The PDK used here is IHP SG13G2 with a modified .lib file: the timing, capacitance and power values were changed, while the .lef, .gds and wire RC files are unchanged. All results below are for the modified .lib, and differ from what the original PDK gives.

## config.mk

```make
export PLATFORM = ihp-sg13g2
export DESIGN_NAME = dmem_arbiter
export DESIGN_NICKNAME = d
export VERILOG_FILES = /design/src/rtl/dmem_arb_pkg.sv /design/src/rtl/dmem_rr_pick.sv /design/src/rtl/dmem_arbiter.sv
export SDC_FILE = /design/constraint.sdc
export NUM_CORES = 1
export LEC_CHECK = 0
export BUFFER_PORTS_ARGS = -buffer_cell sg13g2_buf_1
export CAP_MARGIN = 20
export CORE_MARGIN = 24
export CORE_UTILIZATION = 30
export CTS_BUF_LIST = sg13g2_buf_4 sg13g2_buf_8
export CTS_CLUSTER_DIAMETER = 30
export DETAILED_ROUTE_END_ITERATION = 7
export GPL_TIMING_DRIVEN = 0
export LIB_FILES = /design/modified/sg13g2_stdcell_typ_1p20V_25C.lib
export PLACE_DENSITY = 0.63
export SKIP_CTS_REPAIR_TIMING = 1
export SLEW_MARGIN = 20
export SYNTH_ARGS = -nofsm -noshare
export SYNTH_HDL_FRONTEND = slang
export SYNTH_SLANG_ARGS = --single-unit
```

## constraint.sdc

```tcl
create_clock -name clock -period 3 [get_ports clock]
set_input_delay 0.6 -clock clock [delete_from_list [all_inputs] [get_ports clock]]
set_output_delay 0.6 -clock clock [all_outputs]
set_load 0.02 [all_outputs]
```

## src/rtl/dmem_arb_pkg.sv

```systemverilog
// Shared types and constants for the data-memory arbiter and its picker.
package dmem_arb_pkg;

    localparam int DATA_W     = 32;
    localparam int RD_LAT_MAX = 7;
    localparam int CNT_W      = 3;

    // Sequencer states: arbitrate, present command, wait out read latency, acknowledge.
    typedef enum logic [1:0] {
        IDLE   = 2'd0,
        ACCESS = 2'd1,
        WAIT   = 2'd2,
        ACK    = 2'd3
    } arb_state_t;

    // Command captured from the winning master at grant time.
    typedef struct packed {
        logic              we;
        logic [DATA_W-1:0] addr;
        logic [DATA_W-1:0] wdata;
    } cmd_t;

    // Keep the read latency inside what the 3-bit down-counter can express.
    function automatic int clamp_lat(input int lat);
        if (lat < 1) begin
            return 1;
        end
        if (lat > RD_LAT_MAX) begin
            return RD_LAT_MAX;
        end
        return lat;
    endfunction

endpackage

```

## src/rtl/dmem_rr_pick.sv

```systemverilog
// Combinational two-way picker: chooses which master gets the data-memory port.
module dmem_rr_pick (
    input  logic [1:0] req,
    input  logic       last_owner,
    input  logic       m0_prio,
    output logic       grant,
    output logic       grant_valid
);

    // A lone requester always wins; a contested round goes to master 0 in
    // priority mode, otherwise to whichever master did not own the last grant.
    always_comb begin
        grant_valid = |req;
        grant       = last_owner;
        case (req)
            2'b01:   grant = 1'b0;
            2'b10:   grant = 1'b1;
            2'b11:   grant = m0_prio ? 1'b0 : ~last_owner;
            default: grant = last_owner;
        endcase
    end

endmodule

```

## src/rtl/dmem_arbiter.sv

```systemverilog
// Two-master arbiter and access sequencer for the shared data-memory/IO port.
// Address decoding (RAM vs IO on addr[7]) happens downstream; addresses pass through.
module dmem_arbiter
    import dmem_arb_pkg::*;
#(
    parameter int RD_LAT  = 1,
    parameter int M0_PRIO = 0
) (
    input  logic              clock,
    input  logic              resetn,
    input  logic              m0_req,
    input  logic              m0_we,
    input  logic [DATA_W-1:0] m0_addr,
    input  logic [DATA_W-1:0] m0_wdata,
    output logic              m0_ack,
    output logic [DATA_W-1:0] m0_rdata,
    input  logic              m1_req,
    input  logic              m1_we,
    input  logic [DATA_W-1:0] m1_addr,
    input  logic [DATA_W-1:0] m1_wdata,
    output logic              m1_ack,
    output logic [DATA_W-1:0] m1_rdata,
    output logic [DATA_W-1:0] mem_addr,
    output logic [DATA_W-1:0] mem_datain,
    output logic              mem_we,
    input  logic [DATA_W-1:0] mem_dataout,
    output logic              busy,
    output logic              owner
);

    localparam int               LAT      = clamp_lat(RD_LAT);
    localparam logic [CNT_W-1:0] LAT_LOAD = CNT_W'(LAT - 1);
    localparam logic             PRIO_BIT = (M0_PRIO != 0);

    arb_state_t        state_reg;
    cmd_t              cmd_reg;
    cmd_t              win_cmd;
    logic [CNT_W-1:0]  lat_cnt_reg;
    logic              owner_reg;
    logic              mem_we_reg;
    logic              busy_reg;
    logic [1:0]        ack_reg;
    logic [DATA_W-1:0] rdata_reg [2];

    logic [1:0]        req_vec;
    logic              grant;
    logic              grant_valid;
    logic              rd_done;

    assign req_vec = {m1_req, m0_req};

    dmem_rr_pick u_pick (
        .req         (req_vec),
        .last_owner  (owner_reg),
        .m0_prio     (PRIO_BIT),
        .grant       (grant),
        .grant_valid (grant_valid)
    );

    // Route the winning master's command fields toward the command register.
    always_comb begin
        win_cmd = '0;
        if (grant) begin
            win_cmd.we    = m1_we;
            win_cmd.addr  = m1_addr;
            win_cmd.wdata = m1_wdata;
        end else begin
            win_cmd.we    = m0_we;
            win_cmd.addr  = m0_addr;
            win_cmd.wdata = m0_wdata;
        end
    end

    // Last WAIT cycle: the memory data is valid and is captured at this edge.
    assign rd_done = (state_reg == WAIT) && (lat_cnt_reg == '0);

    // Sequencer: grant, present the command, wait out read latency, pulse ack.
    // mem_we and the acks default low so each lasts exactly one cycle.
    always_ff @(posedge clock or negedge resetn) begin
        if (!resetn) begin
            state_reg   <= IDLE;
            cmd_reg     <= '0;
            lat_cnt_reg <= '0;
            owner_reg   <= 1'b1;
            mem_we_reg  <= 1'b0;
            busy_reg    <= 1'b0;
            ack_reg     <= 2'b00;
        end else begin
            mem_we_reg <= 1'b0;
            ack_reg    <= 2'b00;
            case (state_reg)
                IDLE: begin
                    if (grant_valid) begin
                        state_reg  <= ACCESS;
                        owner_reg  <= grant;
                        cmd_reg    <= win_cmd;
                        mem_we_reg <= win_cmd.we;
                        busy_reg   <= 1'b1;
                    end
                end
                ACCESS: begin
                    if (cmd_reg.we) begin
                        state_reg          <= ACK;
                        ack_reg[owner_reg] <= 1'b1;
                    end else begin
                        state_reg   <= WAIT;
                        lat_cnt_reg <= LAT_LOAD;
                    end
                end
                WAIT: begin
                    if (lat_cnt_reg == '0) begin
                        state_reg          <= ACK;
                        ack_reg[owner_reg] <= 1'b1;
                    end else begin
                        lat_cnt_reg <= lat_cnt_reg - 1'b1;
                    end
                end
                ACK: begin
                    state_reg <= IDLE;
                    busy_reg  <= 1'b0;
                end
                default: begin
                    state_reg <= IDLE;
                    busy_reg  <= 1'b0;
                end
            endcase
        end
    end

    // Per-master read-data holding registers; only the owner's copy is updated.
    genvar gi;
    for (gi = 0; gi < 2; gi++) begin : g_rdata
        // Capture memory data for this master at the end of its last WAIT cycle.
        always_ff @(posedge clock or negedge resetn) begin
            if (!resetn) begin
                rdata_reg[gi] <= '0;
            end else if (rd_done && (owner_reg == 1'(gi))) begin
                rdata_reg[gi] <= mem_dataout;
            end
        end
    end

    assign mem_addr   = cmd_reg.addr;
    assign mem_datain = cmd_reg.wdata;
    assign mem_we     = mem_we_reg;
    assign busy       = busy_reg;
    assign owner      = owner_reg;
    assign m0_ack     = ack_reg[0];
    assign m1_ack     = ack_reg[1];
    assign m0_rdata   = rdata_reg[0];
    assign m1_rdata   = rdata_reg[1];

endmodule
```

## ihp-sg13g2_excerpts/config.mk

```make
# From ihp-sg13g2/config.mk (excerpt)
# The design's config.mk overrides what is set with ?=.
export DONT_USE_CELLS += \
sg13g2_lgcp_1 \
sg13g2_sighold \
sg13g2_slgcp_1 \
sg13g2_dfrbp_2
export MIN_ROUTING_LAYER    ?= Metal2
export MAX_ROUTING_LAYER    ?= Metal5
```

## ihp-sg13g2_excerpts/tech.lef

```lef
# From ihp-sg13g2/lef/sg13g2_tech.lef (excerpt)
LAYER Metal2
  TYPE ROUTING ;
  DIRECTION VERTICAL ;
  PITCH 0.48 ;
  WIDTH 0.20 ;
END Metal2
LAYER Metal3
  TYPE ROUTING ;
  DIRECTION HORIZONTAL ;
  PITCH 0.42 ;
  WIDTH 0.20 ;
END Metal3
LAYER Metal4
  TYPE ROUTING ;
  DIRECTION VERTICAL ;
  PITCH 0.48 ;
  WIDTH 0.20 ;
END Metal4
LAYER Metal5
  TYPE ROUTING ;
  DIRECTION HORIZONTAL ;
  PITCH 0.42 ;
  WIDTH 0.20 ;
END Metal5
# From ihp-sg13g2/lef/sg13g2_stdcell.lef (excerpt)
SITE CoreSite
  CLASS CORE ;
  SIZE 0.48 BY 3.78 ;
END CoreSite
```

## ihp-sg13g2_excerpts/setRC.tcl

```tcl
# From ihp-sg13g2/setRC.tcl (excerpt)
# kohm/um and pF/um, for estimates until the routed wires are extracted.
set_layer_rc -layer Metal2 -resistance 2.53519E-03 -capacitance 1.69121E-04
set_layer_rc -layer Metal3 -resistance 1.54329E-03 -capacitance 1.82832E-04
set_layer_rc -layer Metal4 -resistance 6.31424E-04 -capacitance 1.66454E-04
set_layer_rc -layer Metal5 -resistance 6.84051E-04 -capacitance 8.57431E-05
set_wire_rc -signal -resistance 2.07259E-03 -capacitance 1.73072E-04
set_wire_rc -clock -resistance 2.48603E-03 -capacitance 1.44812E-04
```

## ihp-sg13g2_excerpts/modified/cells.lib

```liberty
/* Modified .lib (not the original IHP SG13G2 values) */
/* Excerpt of the modified library that the flow read. Cells: for some kinds of gate, the type with
   the most total area after synthesis of the first run. Some cells of the worst setup path after
   layout of the first run are included. Some of that path's arcs have their delay table, with only
   the index points near the path's slews and loads. Of an arc's conditions, only those that set its
   delay on the path are kept. Further tables are examples, with their first few index points only.
   Other cells, attributes and tables are omitted. */
/* /design/modified/sg13g2_stdcell_typ_1p20V_25C.lib (modified) */
library (sg13g2_stdcell_typ_1p20V_25C) {
  delay_model : table_lookup;
  capacitive_load_unit (1,pf);
  leakage_power_unit : "1pW";
  time_unit : "1ns";
  voltage_unit : "1V";
  nom_voltage : 1.2;
  power_lut_template (POWER_7x7ds1) {
    variable_1 : input_transition_time;
    variable_2 : total_output_net_capacitance;
  }
  lu_table_template (TIMING_DELAY_7x7ds1) {
    variable_1 : input_net_transition;
    variable_2 : total_output_net_capacitance;
  }
  power_lut_template (passive_POWER_7x1ds1) {
    variable_1 : input_transition_time;
  }
  cell (sg13g2_a21oi_1) {
    area : 9.072;
    cell_leakage_power : 128.214;
    pin (Y) {
      direction : "output";
      function : "!((A1*A2)+B1)";
      timing () {
        related_pin : "A1";
        timing_sense : negative_unate;
        timing_type : combinational;
        cell_rise (TIMING_DELAY_7x7ds1) {
          index_1 ("0.0186, 0.0966");
          index_2 ("0.001, 0.0234");
          values ( \
            "0.0375282, 0.142962", \
            "0.0581182, 0.16893" \
          );
        }
      }
    }
    pin (A1) {
      direction : "input";
      capacitance : 0.00304406;
      rise_capacitance : 0.00301578;
      fall_capacitance : 0.00307234;
    }
    pin (A2) {
      direction : "input";
      capacitance : 0.00307998;
      rise_capacitance : 0.00312678;
      fall_capacitance : 0.00303319;
    }
    pin (B1) {
      direction : "input";
      capacitance : 0.00290707;
      rise_capacitance : 0.00297829;
      fall_capacitance : 0.00283587;
    }
  }
  cell (sg13g2_and2_1) {
    area : 9.072;
    cell_leakage_power : 143.114;
    pin (X) {
      direction : "output";
      function : "(A*B)";
      timing () {
        related_pin : "A";
        timing_sense : positive_unate;
        timing_type : combinational;
        cell_rise (TIMING_DELAY_7x7ds1) {
          index_1 ("0.0186, 0.0966, 0.174");
          index_2 ("0.001, 0.0234");
          values ( \
            "0.0702754, 0.143187", \
            "0.104396, 0.17834", \
            "0.126788, 0.201607" \
          );
        }
      }
    }
    pin (A) {
      direction : "input";
      capacitance : 0.00216118;
      rise_capacitance : 0.00216271;
      fall_capacitance : 0.00215963;
    }
    pin (B) {
      direction : "input";
      capacitance : 0.0021557;
      rise_capacitance : 0.00220107;
      fall_capacitance : 0.00211033;
    }
  }
  cell (sg13g2_buf_1) {
    area : 7.2576;
    cell_leakage_power : 135.69;
    pin (X) {
      direction : "output";
      function : "A";
      timing () {
        related_pin : "A";
        timing_sense : positive_unate;
        timing_type : combinational;
        cell_rise (TIMING_DELAY_7x7ds1) {
          index_1 ("0.0186, 0.0966, 0.174");
          index_2 ("0.039, 0.0648, 0.108");
          values ( \
            "0.201792, 0.29314, 0.445731", \
            "0.244951, 0.336156, 0.48898", \
            "0.272216, 0.363574, 0.516194" \
          );
        }
        cell_fall (TIMING_DELAY_7x7ds1) {
          index_1 ("0.0186, 0.0966");
          index_2 ("0.0234, 0.039");
          values ( \
            "0.137022, 0.181323", \
            "0.180513, 0.224898" \
          );
        }
      }
      internal_power () {
        related_pin : "A";
        rise_power (POWER_7x7ds1) {
          index_1 ("0.0186, 0.0966");
          index_2 ("0.001, 0.0234, 0.039");
          values ( \
            "0.00508583, 0.00545073, 0.00544136", \
            "0.00484431, 0.00514341, 0.00521176" \
          );
        }
      }
    }
    pin (A) {
      direction : "input";
      capacitance : 0.00176544;
      rise_capacitance : 0.00178833;
      fall_capacitance : 0.00174256;
    }
  }
  cell (sg13g2_buf_16) {
    area : 45.36;
    pin (X) {
      direction : "output";
      function : "A";
      timing () {
        related_pin : "A";
        timing_sense : positive_unate;
        timing_type : combinational;
        cell_fall (TIMING_DELAY_7x7ds1) {
          index_1 ("0.0186, 0.0966");
          index_2 ("0.001, 0.3744");
          values ( \
            "0.0801661, 0.164541", \
            "0.127199, 0.213218" \
          );
        }
      }
    }
    pin (A) {
      direction : "input";
      capacitance : 0.0132989;
      rise_capacitance : 0.0135219;
      fall_capacitance : 0.0130759;
    }
  }
  cell (sg13g2_buf_2) {
    area : 9.072;
    pin (X) {
      direction : "output";
      function : "A";
      timing () {
        related_pin : "A";
        timing_sense : positive_unate;
        timing_type : combinational;
        cell_rise (TIMING_DELAY_7x7ds1) {
          index_1 ("0.0186, 0.0966, 0.174, 0.3294");
          index_2 ("0.001, 0.0468");
          values ( \
            "0.0712067, 0.160277", \
            "0.118756, 0.209198", \
            "0.149521, 0.241845", \
            "0.194046, 0.291741" \
          );
        }
      }
    }
    pin (A) {
      direction : "input";
      capacitance : 0.00204302;
      rise_capacitance : 0.00207714;
      fall_capacitance : 0.00200891;
    }
  }
  cell (sg13g2_dfrbpq_1) {
    area : 48.9888;
    cell_leakage_power : 301.204;
    pin (Q) {
      direction : "output";
      function : "IQ";
      timing () {
        related_pin : "CLK";
        timing_sense : non_unate;
        timing_type : rising_edge;
        cell_fall (TIMING_DELAY_7x7ds1) {
          index_1 ("0.0186, 0.0966");
          index_2 ("0.001, 0.0234, 0.039");
          values ( \
            "0.174342, 0.236303, 0.275416", \
            "0.21684, 0.278944, 0.318211" \
          );
        }
      }
    }
    pin (CLK) {
      direction : "input";
      capacitance : 0.00249271;
      rise_capacitance : 0.00267242;
      fall_capacitance : 0.00228306;
      internal_power () {
        rise_power (passive_POWER_7x1ds1) {
          index_1 ("0.0186, 0.0966");
          values ( \
            "0.00894791, 0.00863501" \
          );
        }
      }
    }
    pin (D) {
      direction : "input";
      capacitance : 0.00127766;
      rise_capacitance : 0.00126858;
      fall_capacitance : 0.00128675;
    }
    pin (RESET_B) {
      direction : "input";
      capacitance : 0.00457799;
      rise_capacitance : 0.00458693;
      fall_capacitance : 0.00457054;
    }
    ff (IQ,IQN) {
      clear : "RESET_B'";
      clocked_on : "CLK";
      next_state : "D";
    }
  }
  cell (sg13g2_inv_2) {
    area : 7.2576;
    cell_leakage_power : 112.101;
    pin (Y) {
      direction : "output";
      function : "!(A)";
      timing () {
        related_pin : "A";
        timing_sense : negative_unate;
        timing_type : combinational;
        cell_rise (TIMING_DELAY_7x7ds1) {
          index_1 ("0.0186, 0.0966");
          index_2 ("0.001, 0.0468");
          values ( \
            "0.0232463, 0.109593", \
            "0.0437625, 0.164731" \
          );
        }
      }
    }
    pin (A) {
      direction : "input";
      capacitance : 0.00493715;
      rise_capacitance : 0.00502547;
      fall_capacitance : 0.00484881;
    }
  }
  cell (sg13g2_mux2_1) {
    area : 18.144;
    cell_leakage_power : 216.778;
    pin (X) {
      direction : "output";
      function : "(!S*A0)+(S*A1)";
      timing () {
        related_pin : "S";
        timing_sense : negative_unate;
        timing_type : combinational;
        when : "(A0 * !A1)";
        cell_fall (TIMING_DELAY_7x7ds1) {
          index_1 ("0.0966, 0.174, 0.3294");
          index_2 ("0.001, 0.0234, 0.039");
          values ( \
            "0.132434, 0.183258, 0.211169", \
            "0.148815, 0.199548, 0.227574", \
            "0.172312, 0.223118, 0.251067" \
          );
        }
      }
      internal_power () {
        related_pin : "S";
        rise_power (POWER_7x7ds1) {
          index_1 ("0.0186, 0.0966, 0.174");
          index_2 ("0.001, 0.0234, 0.039");
          values ( \
            "0.00943984, 0.00983566, 0.00986426", \
            "0.00934485, 0.0097206, 0.00978134", \
            "0.0093124, 0.00961452, 0.00967858" \
          );
        }
      }
    }
    pin (A0) {
      direction : "input";
      capacitance : 0.00191858;
      rise_capacitance : 0.00194788;
      fall_capacitance : 0.00188928;
    }
    pin (A1) {
      direction : "input";
      capacitance : 0.00199038;
      rise_capacitance : 0.00201956;
      fall_capacitance : 0.0019612;
    }
    pin (S) {
      direction : "input";
      capacitance : 0.00348471;
      rise_capacitance : 0.00351665;
      fall_capacitance : 0.00345278;
    }
  }
  cell (sg13g2_nand2_1) {
    area : 7.2576;
    cell_leakage_power : 47.1224;
    pin (Y) {
      direction : "output";
      function : "!(A*B)";
      timing () {
        related_pin : "A";
        timing_sense : negative_unate;
        timing_type : combinational;
        cell_rise (TIMING_DELAY_7x7ds1) {
          index_1 ("0.0186, 0.0966");
          index_2 ("0.001, 0.0234, 0.039");
          values ( \
            "0.0279431, 0.106838, 0.160018", \
            "0.0537579, 0.159301, 0.214378" \
          );
        }
      }
    }
    pin (A) {
      direction : "input";
      capacitance : 0.00256848;
      rise_capacitance : 0.0026056;
      fall_capacitance : 0.00253136;
    }
    pin (B) {
      direction : "input";
      capacitance : 0.00265053;
      rise_capacitance : 0.00275547;
      fall_capacitance : 0.00254558;
    }
  }
  cell (sg13g2_nor2_1) {
    area : 7.2576;
    cell_leakage_power : 73.8019;
    pin (Y) {
      direction : "output";
      function : "!(A+B)";
    }
    pin (A) {
      direction : "input";
      capacitance : 0.00228051;
      rise_capacitance : 0.00225914;
      fall_capacitance : 0.00230189;
    }
    pin (B) {
      direction : "input";
      capacitance : 0.00218929;
      rise_capacitance : 0.00224458;
      fall_capacitance : 0.00213401;
    }
  }
  cell (sg13g2_nor3_1) {
    area : 9.072;
    pin (Y) {
      direction : "output";
      function : "!(A+B+C)";
      timing () {
        related_pin : "B";
        timing_sense : negative_unate;
        timing_type : combinational;
        cell_rise (TIMING_DELAY_7x7ds1) {
          index_1 ("0.0186, 0.0966, 0.174");
          index_2 ("0.001, 0.0234");
          values ( \
            "0.0534966, 0.202624", \
            "0.0723622, 0.22417", \
            "0.0843172, 0.24385" \
          );
        }
      }
    }
    pin (A) {
      direction : "input";
      capacitance : 0.00225823;
      rise_capacitance : 0.0022276;
      fall_capacitance : 0.00228886;
    }
    pin (B) {
      direction : "input";
      capacitance : 0.00226669;
      rise_capacitance : 0.00225949;
      fall_capacitance : 0.00227391;
    }
    pin (C) {
      direction : "input";
      capacitance : 0.00217407;
      rise_capacitance : 0.00223214;
      fall_capacitance : 0.002116;
    }
  }
  cell (sg13g2_o21ai_1) {
    area : 9.072;
    cell_leakage_power : 96.2464;
    pin (Y) {
      direction : "output";
      function : "!((A1+A2)*B1)";
      timing () {
        related_pin : "A1";
        timing_sense : negative_unate;
        timing_type : combinational;
        cell_rise (TIMING_DELAY_7x7ds1) {
          index_1 ("0.0186, 0.0966");
          index_2 ("0.001, 0.0234");
          values ( \
            "0.0661731, 0.221391", \
            "0.0943948, 0.253472" \
          );
        }
      }
    }
    pin (A1) {
      direction : "input";
      capacitance : 0.00343898;
      rise_capacitance : 0.00353346;
      fall_capacitance : 0.0033445;
    }
    pin (A2) {
      direction : "input";
      capacitance : 0.00340741;
      rise_capacitance : 0.00359809;
      fall_capacitance : 0.00321673;
    }
    pin (B1) {
      direction : "input";
      capacitance : 0.00327382;
      rise_capacitance : 0.00336561;
      fall_capacitance : 0.00318203;
    }
  }
  cell (sg13g2_or2_2) {
    area : 10.8864;
    cell_leakage_power : 141.22;
    pin (X) {
      direction : "output";
      function : "(A+B)";
      timing () {
        related_pin : "A";
        timing_sense : positive_unate;
        timing_type : combinational;
        cell_rise (TIMING_DELAY_7x7ds1) {
          index_1 ("0.0186, 0.0966");
          index_2 ("0.001, 0.0468");
          values ( \
            "0.0665774, 0.138187", \
            "0.108122, 0.1805" \
          );
        }
      }
    }
    pin (A) {
      direction : "input";
      capacitance : 0.00186663;
      rise_capacitance : 0.00185772;
      fall_capacitance : 0.00187554;
    }
    pin (B) {
      direction : "input";
      capacitance : 0.00173556;
      rise_capacitance : 0.00177538;
      fall_capacitance : 0.00169573;
    }
  }
  cell (sg13g2_xor2_1) {
    area : 14.5152;
    cell_leakage_power : 212.54;
    pin (X) {
      direction : "output";
      function : "(A^B)";
      timing () {
        related_pin : "A";
        timing_sense : non_unate;
        timing_type : combinational;
        cell_rise (TIMING_DELAY_7x7ds1) {
          index_1 ("0.0186, 0.0966, 0.174");
          index_2 ("0.001, 0.0234");
          values ( \
            "0.0622498, 0.202107", \
            "0.09258, 0.237193", \
            "0.111141, 0.266728" \
          );
        }
      }
    }
    pin (A) {
      direction : "input";
      capacitance : 0.0052282;
      rise_capacitance : 0.00529042;
      fall_capacitance : 0.00516596;
    }
    pin (B) {
      direction : "input";
      capacitance : 0.00467341;
      rise_capacitance : 0.00474726;
      fall_capacitance : 0.00459955;
    }
  }
}
```

The following results are with the modified .lib, not the original.
=== The excerpt's cells in the synthesized netlist of the first run ===
{| class="wikitable"
|+ Cells by type
! library cell !! number !! area (µm²)
|-
| dfrbpq_1 || 139 || 6,809.4
|-
| mux2_1 || 192 || 3,483.6
|-
| buf_1 || 68 || 493.5
|-
| buf_2 || 6 || 54.4
|-
| buf_16 || 1 || 45.4
|-
| nor2_1 || 5 || 36.3
|-
| o21ai_1 || 4 || 36.3
|-
| nand2_1 || 4 || 29.0
|-
| a21oi_1 || 3 || 27.2
|-
| nor3_1 || 3 || 27.2
|-
| and2_1 || 2 || 18.1
|-
| inv_2 || 2 || 14.5
|-
| xor2_1 || 1 || 14.5
|-
| or2_2 || 1 || 10.9
|-
| other types (13) || 30 || 484.4
|-
| all cells || 461 || 11,584.9
|}

=== Worst setup path after layout of the first run, arc by arc ===
Loads are pin plus wire capacitance. Wire resistance can move a delay away from a plain table lookup.

* Kind: register -> register
* Launch clock arrival: 0.3670 ns

{| class="wikitable"
|+ Arc by arc
! library cell !! timing arc !! transitions !! input wire delay (ns) !! slew at the input (ns) !! load capacitance (pF) !! cell delay (ns) !! output arrival (ns)
|-
| dfrbpq_1 || CLK -> Q || rise -> fall || 0.0000 || 0.0332 || 0.0143 || 0.2191 || 0.5861
|-
| buf_16 || A -> X || fall -> fall || 0.0001 || 0.0588 || 0.0107 || 0.1066 || 0.6928
|-
| buf_1 || A -> X || fall -> fall || 0.0000 || 0.0247 || 0.0261 || 0.1479 || 0.8408
|-
| nor3_1 || B -> Y || fall -> rise || 0.0002 || 0.1104 || 0.0026 || 0.0858 || 0.9268
|-
| buf_2 || A -> X || rise -> rise || 0.0000 || 0.0608 || 0.0346 || 0.1619 || 1.0887
|-
| buf_8 || A -> X || rise -> rise || 0.0015 || 0.1018 || 0.0132 || 0.1272 || 1.2174
|-
| buf_1 || A -> X || rise -> rise || 0.0002 || 0.0306 || 0.0405 || 0.2131 || 1.4307
|-
| buf_2 || A -> X || rise -> rise || 0.0002 || 0.2158 || 0.0289 || 0.2179 || 1.6488
|-
| buf_1 || A -> X || rise -> rise || 0.0006 || 0.0927 || 0.0546 || 0.2972 || 1.9466
|-
| mux2_1 || S -> X || rise -> fall || 0.0014 || 0.2880 || 0.0054 || 0.1760 || 2.1239
|}

* Arrival time: 2.1239 ns
* Data required time: 3.2373 ns
* Slack: 1.1134 ns

The following results are with the modified .lib, not the original.
==> results of run 1 <==
[cells by family (layout without fill, tap and decap cells)]
group / Yosys count / count (layout) / synth area share (%)
buffers and inverters: 93 / 497 / 7.88
multiplexers: 194 / 194 / 30.4
flip-flops: 139 / 139 / 58.8
AO/OA/AOI/OAI: 9 / 9 / 0.783
AND/OR/NAND/NOR: 25 / 25 / 2.02
XOR/XNOR: 1 / 1 / 0.125
[area by class of cell]
cell class              instances  area share (%)
flip-flops and latches        139            44.5
multi-input cells             229            25.3
repair buffers                344            16.3
clock buffers                  49            7.56
plain buffers                  89            5.80
clock inverters                11           0.391
inverters                       4           0.166
[through the flow]
stage,worst slack [ns],util (%),hold WS (ns),power [mW]
after global placement,-1.92,36.3,0.302,6.21
final,1.11,40.4,0.309,7.79
after detailed placement,0.748,37.2,0.303,6.28
after global routing,0.887,40.4,0.317,8.25
after CTS,1.00,40.4,0.313,7.91
after floorplan,1.69,-,0.292,5.28
[path summary, 6_finish.rpt]
path                                   to  slack, ns  depth (start not counted)
max                         mem_datain[6]       1.11                          9
min                        mem_datain[24]       0.31                          1
max reg2reg                 mem_datain[6]       1.11                          9
min reg2reg                mem_datain[24]       0.31                          1
max in group asynchronous    m0_rdata[13]       1.26                          5
min in group asynchronous          mem_we       0.97                          3
[power groups by stage]
stage | combinational (mW) | sequential (mW) | clock (mW)
2_1_floorplan | 1.78 | 3.50 | 0
3_3_place_gp | 2.88 | 3.33 | 0
3_5_place_dp | 2.98 | 3.30 | 0
4_1_cts | 2.97 | 3.30 | 1.64
5_1_grt | 3.15 | 3.36 | 1.74
6_report | 2.90 | 3.28 | 1.60
[worst max-delay path, cell delays in order (launching register included)]
cell and delay [ns]:
dfrbpq_1 0.22, buf_16 0.11, buf_1 0.15, nor3_1 0.09, buf_2 0.16, buf_8 0.13
buf_1 0.21, buf_2 0.22, buf_1 0.30, mux2_1 0.18
[Yosys cell counts (all sizes together)]
cell    instances
nor2            5
inv             4
nand3           1
nor3            3
nor4            1
nand2           5
a21o            1
or2             2
dfrbpq        139
a21oi           4
and3            1
nand3b          1
o21ai           4
and2            2
nor2b           4
buf            89
mux2          194
xor2            1
[placed cells by master (no fill, tap or decap)]
cell type | synthesis | final
a21oi_2 | 1 | 1
a21o_1 | 1 | 1
nand3_1 | 1 | 1
or2_2 | 1 | 1
buf_16 | 1 | 1
inv_2 | 2 | 2
dfrbpq_1 | 139 | 139
buf_4 | 4 | 4
buf_1 | 68 | 412
nor4_2 | 1 | 1
xor2_1 | 1 | 1
nand2_2 | 1 | 1
and3_1 | 1 | 1
inv_1 | 2 | 13
nand2_1 | 4 | 4
mux2_1 | 192 | 192
nand3b_1 | 1 | 1
o21ai_1 | 4 | 4
nor2b_1 | 4 | 4
nor3_1 | 3 | 3
a21oi_1 | 3 | 3
nor2_1 | 5 | 5
buf_8 | 10 | 59
or2_1 | 1 | 1
and2_1 | 2 | 2
buf_2 | 6 | 6
mux2_2 | 2 | 2
[metal layers]
| layer | vias up | track usage (%) | wire [um] |
|---|---|---|---|
| Metal4 | 0 | 0 | 240 |
| Metal5 | - | 0 | 0 |
| Metal1 | 2465 | - | - |
| Metal2 | 2058 | 14.6 | 14900 |
| Metal3 | 24 | 11.4 | 14300 |
==> reports/metrics.cfg, run 1 <==
[outcome]
outcome = finished, violations left
violations = fanout limit

[cells_and_area]
area.growth.synth_to_final_pct = 32.0
nFillCells = 2303
nets = 1022
antenna_cells = 0
multi_input_area_um2 = 3860
drive_gt1_share_pct = 9.02
seq_area_um2 = 6810
stdcell_count = 865
design_area_um2 = 15300

[timing]
fin_crit_ns = 1.89
worst_pin_slew_ns = 0.337
max_freq_mhz = 530
finClkSkew_ns = 0.00699
setup_violations = 0
slew-limit-headroom_pct = 86.6
rsz0062_at_grt = no
setup-tns-final_ns = 0
slew_violations = 0
min_period_over_period_pct = 62.9
hold_viol = 0
fanout_violations = 1

[detailed_routing]
ant_nets = 0
drc = 0
first_pass_iters = 4
wl_per_cell_um = 34.1
vias = 4547
vias_per_cell = 5.26
totalWireLength_um = 29500
drt_iter0_markers = 148

[floorplanning]
die-area_um2 = 59800
die_y_um = 245
tapCellCount = 0
rows = 51
die_w_um = 245
core_um2 = 37800
num_io_pins = 299
initial_utilization_pct = 30.6

[logic_synthesis]
synth.area.top_cells = dfrbpq_1 (59%), mux2_1 (30%), buf_1 (4.3%)
synth_cell_types = 27
synthCells = 461
synth.avg_cell_area_um2 = 25.1
yosysTopAreaCell = dfrbpq_1
synth.yosys.warnings = 1
ys_seq_elements = 139
synth_top_area_share_pct = 58.8
seq_area_frac_synth_pct = 58.8
syn_nets = 627
syn_area_um2 = 11600

[cts]
clk_latency_ns = 0.37
root_buffer = buf_8
numCtsBuffers = 49
clk_path_buf_depth = 3
cts_sinks = 139
clk_pin_slew_worst_paths_ns = 0.03
cts_tree = built
htreeDepth = 5

[pwr]
p_per_area_nw_per_um2 = 509
leakage_nw = 1790
clkPwrFrac_pct = 20.6
swShare_pct = 27.7
comb_power_share_pct = 37.2
ir_worst_vdd_mv = 9.16
internal_power_mw = 5.63
power.share.sequential_pct = 42.2
switching_power_mw = 2.15

[critical_path]
crit_path_start_kind = flip-flop
path_class = reg -> reg
critical_path_peak_fanout = 8
worstPathRequired_ns = 3.24
crit_path_end_kind = flip-flop
cp.arrival_ns = 2.12
cp-startpoint = state_reg[0]
r2r-start = state_reg[0]

[place]
portBuffers = 298
place_congestion = 0.589
placed_area_um2 = 14100
dp_cells = 805
dp_hpwl_um = 24500

[global_routing]
grt_pass1_wl_um = 41600
grt.overflow.total = 0
grt.total_usage_pct = 6.43
grt_max_degree = 17
grt_pass1_vias = 5296
antenna_found_initial = 0

[hold_path]
min_from = mem_datain[24]
hold_class = reg -> reg

[job]
cap_violations = 0

Power figures use the tool's default switching activity.
==> run 2: changes to the inputs <==
ABC_AREA = 1   (was default)
PLACE_DENSITY = 0.61   (was 0.63)
clock period = 1.9 ns   (was 3 ns; I/O delays follow)
The following results are with the modified .lib, not the original.
==> reports/metrics.cfg, run 2 <==
[pwr]
swShare_pct = 32.7  ; +5.0 points
power.share.sequential_pct = 41.8  ; -0.4 points
power_mw = 12.3  ; +58%
switching_power_mw = 4.01  ; +86%
clkPwrFrac_pct = 21.1  ; +0.5 points
p_per_area_nw_per_um2 = 705  ; +38%
leakage_nw = 2130  ; +19%
ir_worst_vdd_mv = 6.02  ; -34%
comb_power_share_pct = 37.1  ; about the same
internal_power_mw = 8.27  ; +47%

[floorplanning]
core_um2 = 44200  ; +17%
die_w_um = 261  ; +6.6%
tapCellCount = 0  ; unchanged
die_y_um = 261  ; +6.6%
num_io_pins = 299  ; unchanged
rows = 55  ; +7.8%
initial_utilization_pct = 30.7  ; +0.085 points
die-area_um2 = 68000  ; +14%

[global_routing]
grt_pass1_wl_um = 53500  ; +29%
grt.overflow.total = 0  ; unchanged
antenna_found_initial = 0  ; unchanged
grt_pass1_vias = 6781  ; +28%
grt.total_usage_pct = 7.11  ; +0.68 points
grt_max_degree = 17  ; unchanged

[critical_path]
crit_end = mem_addr[17]
path_class = reg -> reg
worstReg2RegEnd = mem_addr[17]
cp.depth = 10  ; +1
r2r-start = state_reg[1]
cpPeakStageDelay_ns = 0.31  ; about the same
cp-startpoint = state_reg[1]
path_cells = nor2_2 > nor2b_2 > buf_8 > inv_8 > buf_16 > buf_1 > buf_8 > buf_1 > nor3_2 > nor2_1
worstPathRequired_ns = 2.14  ; -1.10 ns
critical_path.top_delay_family = buffers and inverters
rr_worst_depth = 10  ; +1
critPathSlowestCell = buf_1
crit_path_end_kind = flip-flop
cp.arrival_ns = 1.88  ; -0.24 ns
crit_path_start_kind = flip-flop
critical_path_peak_fanout = 8  ; unchanged
path_buf_inv = 6  ; -1
ff2ff_setup_slack_ns = 0.26  ; -0.85 ns

[logic_synthesis]
synth.yosys.warnings = 1  ; unchanged
synth.area.top_cells = dfrbpq_1 (50%), nor2_1 (11%), buf_16 (6.7%)
synth.top_cells.by_count = nor2_1 (200), dfrbpq_1 (139), nor2b_1 (67)
yosysMostFrequentCell = nor2_1
synth_top_area_share_pct = 50.2  ; -8.6 points
syn_nets = 947  ; +51%
seq_area_frac_synth_pct = 50.2  ; -8.6 points
synth.avg_cell_area_um2 = 17.4  ; -31%
ys_seq_elements = 139  ; unchanged
ys.flop_type = dfrbpq_1
syn_area_um2 = 13600  ; +17%
synth_cell_types = 23  ; -15%
synthCells = 781  ; +69%
yosysTopAreaCell = dfrbpq_1

[job]
cap_violations = 0  ; unchanged

[cts]
numCtsBuffers = 49  ; unchanged
clk_path_buf_depth = 3  ; unchanged
cts_tree = built
root_buffer = buf_8
clk_pin_slew_worst_paths_ns = 0.04  ; about the same
cts_sinks = 139  ; unchanged
htreeDepth = 5  ; unchanged
clk_latency_ns = 0.38  ; about the same

[cells_and_area]
area.growth.synth_to_final_pct = 28.5
antenna_cells = 0  ; unchanged
stdcell_count = 1205  ; +39%
design_area_um2 = 17400  ; +14%
nets = 1362  ; +33%
final_common_cell = buf_1
mostFrequentLayoutCells = buf_1 (426), nor2_1 (200), dfrbpq_1 (139)
drive_gt1_share_pct = 16.6  ; +7.6 points

[detailed_routing]
drc = 0  ; unchanged
drt_iter0_markers = 262  ; +77%
route.metal4.wl_um = 448  ; +87%
metal3_length_um = 15400  ; +8.0%
vias = 6309  ; +39%
totalWireLength_um = 36800  ; +25%
wl_per_cell_um = 30.5  ; -10%
vias_per_cell = 5.24  ; -0.40%
first_pass_iters = 4  ; unchanged
wl_metal2_um = 20900  ; +40%
ant_nets = 0  ; unchanged

[timing]
max_freq_mhz = 610  ; +15%
worst_pin_slew_ns = 0.360  ; +0.0237 ns
setup-tns-final_ns = 0  ; unchanged
fin_crit_ns = 1.64  ; -0.246 ns
hold_viol = 0  ; unchanged
rsz0062_at_grt = no
setup_violations = 0  ; unchanged
fanout_violations = 1  ; unchanged
min_period_over_period_pct = 86.3  ; +23 points
slew-limit-headroom_pct = 85.6  ; -0.95 points
slew_violations = 0  ; unchanged
finClkSkew_ns = 0.0124  ; +0.00546 ns

[place]
dp_hpwl_um = 30300  ; +24%
place_congestion = 0.576  ; -2.1%
placed_area_um2 = 16200  ; +15%
dp_cells = 1145  ; +42%
portBuffers = 298  ; unchanged

[outcome]
violations = fanout limit
outcome = finished, violations left

[hold_path]
hold_class = in -> reg

==> run 2: cell count changes in the layout (fill, tap and decap cells not counted), moves of 19 or more <==
cell / previous run / this run
buf_16: 1 / 20
inv_1: 13 / 48
nor3_2: 0 / 43
nor2b_1: 4 / 67
nor3_1: 3 / 27
mux2_1: 192 / 0
and2_1: 2 / 64
nor2_1: 5 / 200
a21oi_1: 3 / 28
a21oi_2: 1 / 40
==> run 2: cell type report <==
class | count | area, um2
Buffer | 108 | 1830
Clock buffer | 49 | 1160
Clock inverter | 11 | 59.9
Fill cell | 2833 | 26800
Inverter | 42 | 267
Multi-Input combinational cell | 492 | 4670
Sequential cell | 139 | 6810
Timing Repair Buffer | 364 | 2650
==> run 2: metal layers <==
metal	track usage, %	share of wire (%)
Metal4	0	1.2
Metal3	10.8	42
Metal5	0	0
Metal2	18.4	57
==> run 2: worst min path at each step <==
| stage | start | end | cells past startpoint |
|---|---|---|---|
| floorplan | mem_addr[0] | mem_addr[0] | 2 |
| global placement | mem_datain[28] | mem_datain[28] | 2 |
| detailed placement | mem_addr[31] | mem_addr[31] | 2 |
| CTS | mem_dataout[27] | m1_rdata[27] | 3 |
| global route | mem_dataout[29] | m0_rdata[29] | 3 |
| finish | m1_we | mem_we | 3 |
==> run 2: power by group through the flow <==
stage / clock, mW / sequential, mW / combinational [mW]
detailed placement: 0 / 5.17 / 4.67
global route: 2.79 / 5.25 / 5.10
floorplan: 0 / 5.49 / 2.61
CTS: 2.64 / 5.15 / 4.69
global placement: 0 / 5.19 / 4.48
finish: 2.59 / 5.14 / 4.55
==> run 2: kinds of logic after synthesis <==
family	synth area share (%)
buffers and inverters	15.4
flip-flops	50.2
AND/OR/NAND/NOR	28.1
AO/OA/AOI/OAI	6.26
==> run 2: worst min-delay path: stages <==
cell and delay [ns]:
buf_1 0.06, nor2_1 0.06, nor3_2 0.03
==> run 2: through the flow <==
step	worst slack [ns]	utilization (%)	hold slack (ns)
floorplan	0.870	-	0.274
global placement	-3.02	35.6	0.282
global route	0.117	39.4	0.143
finish	0.260	39.4	0.195
detailed placement	-0.142	36.7	0.284
CTS	-0.0260	39.4	0.162
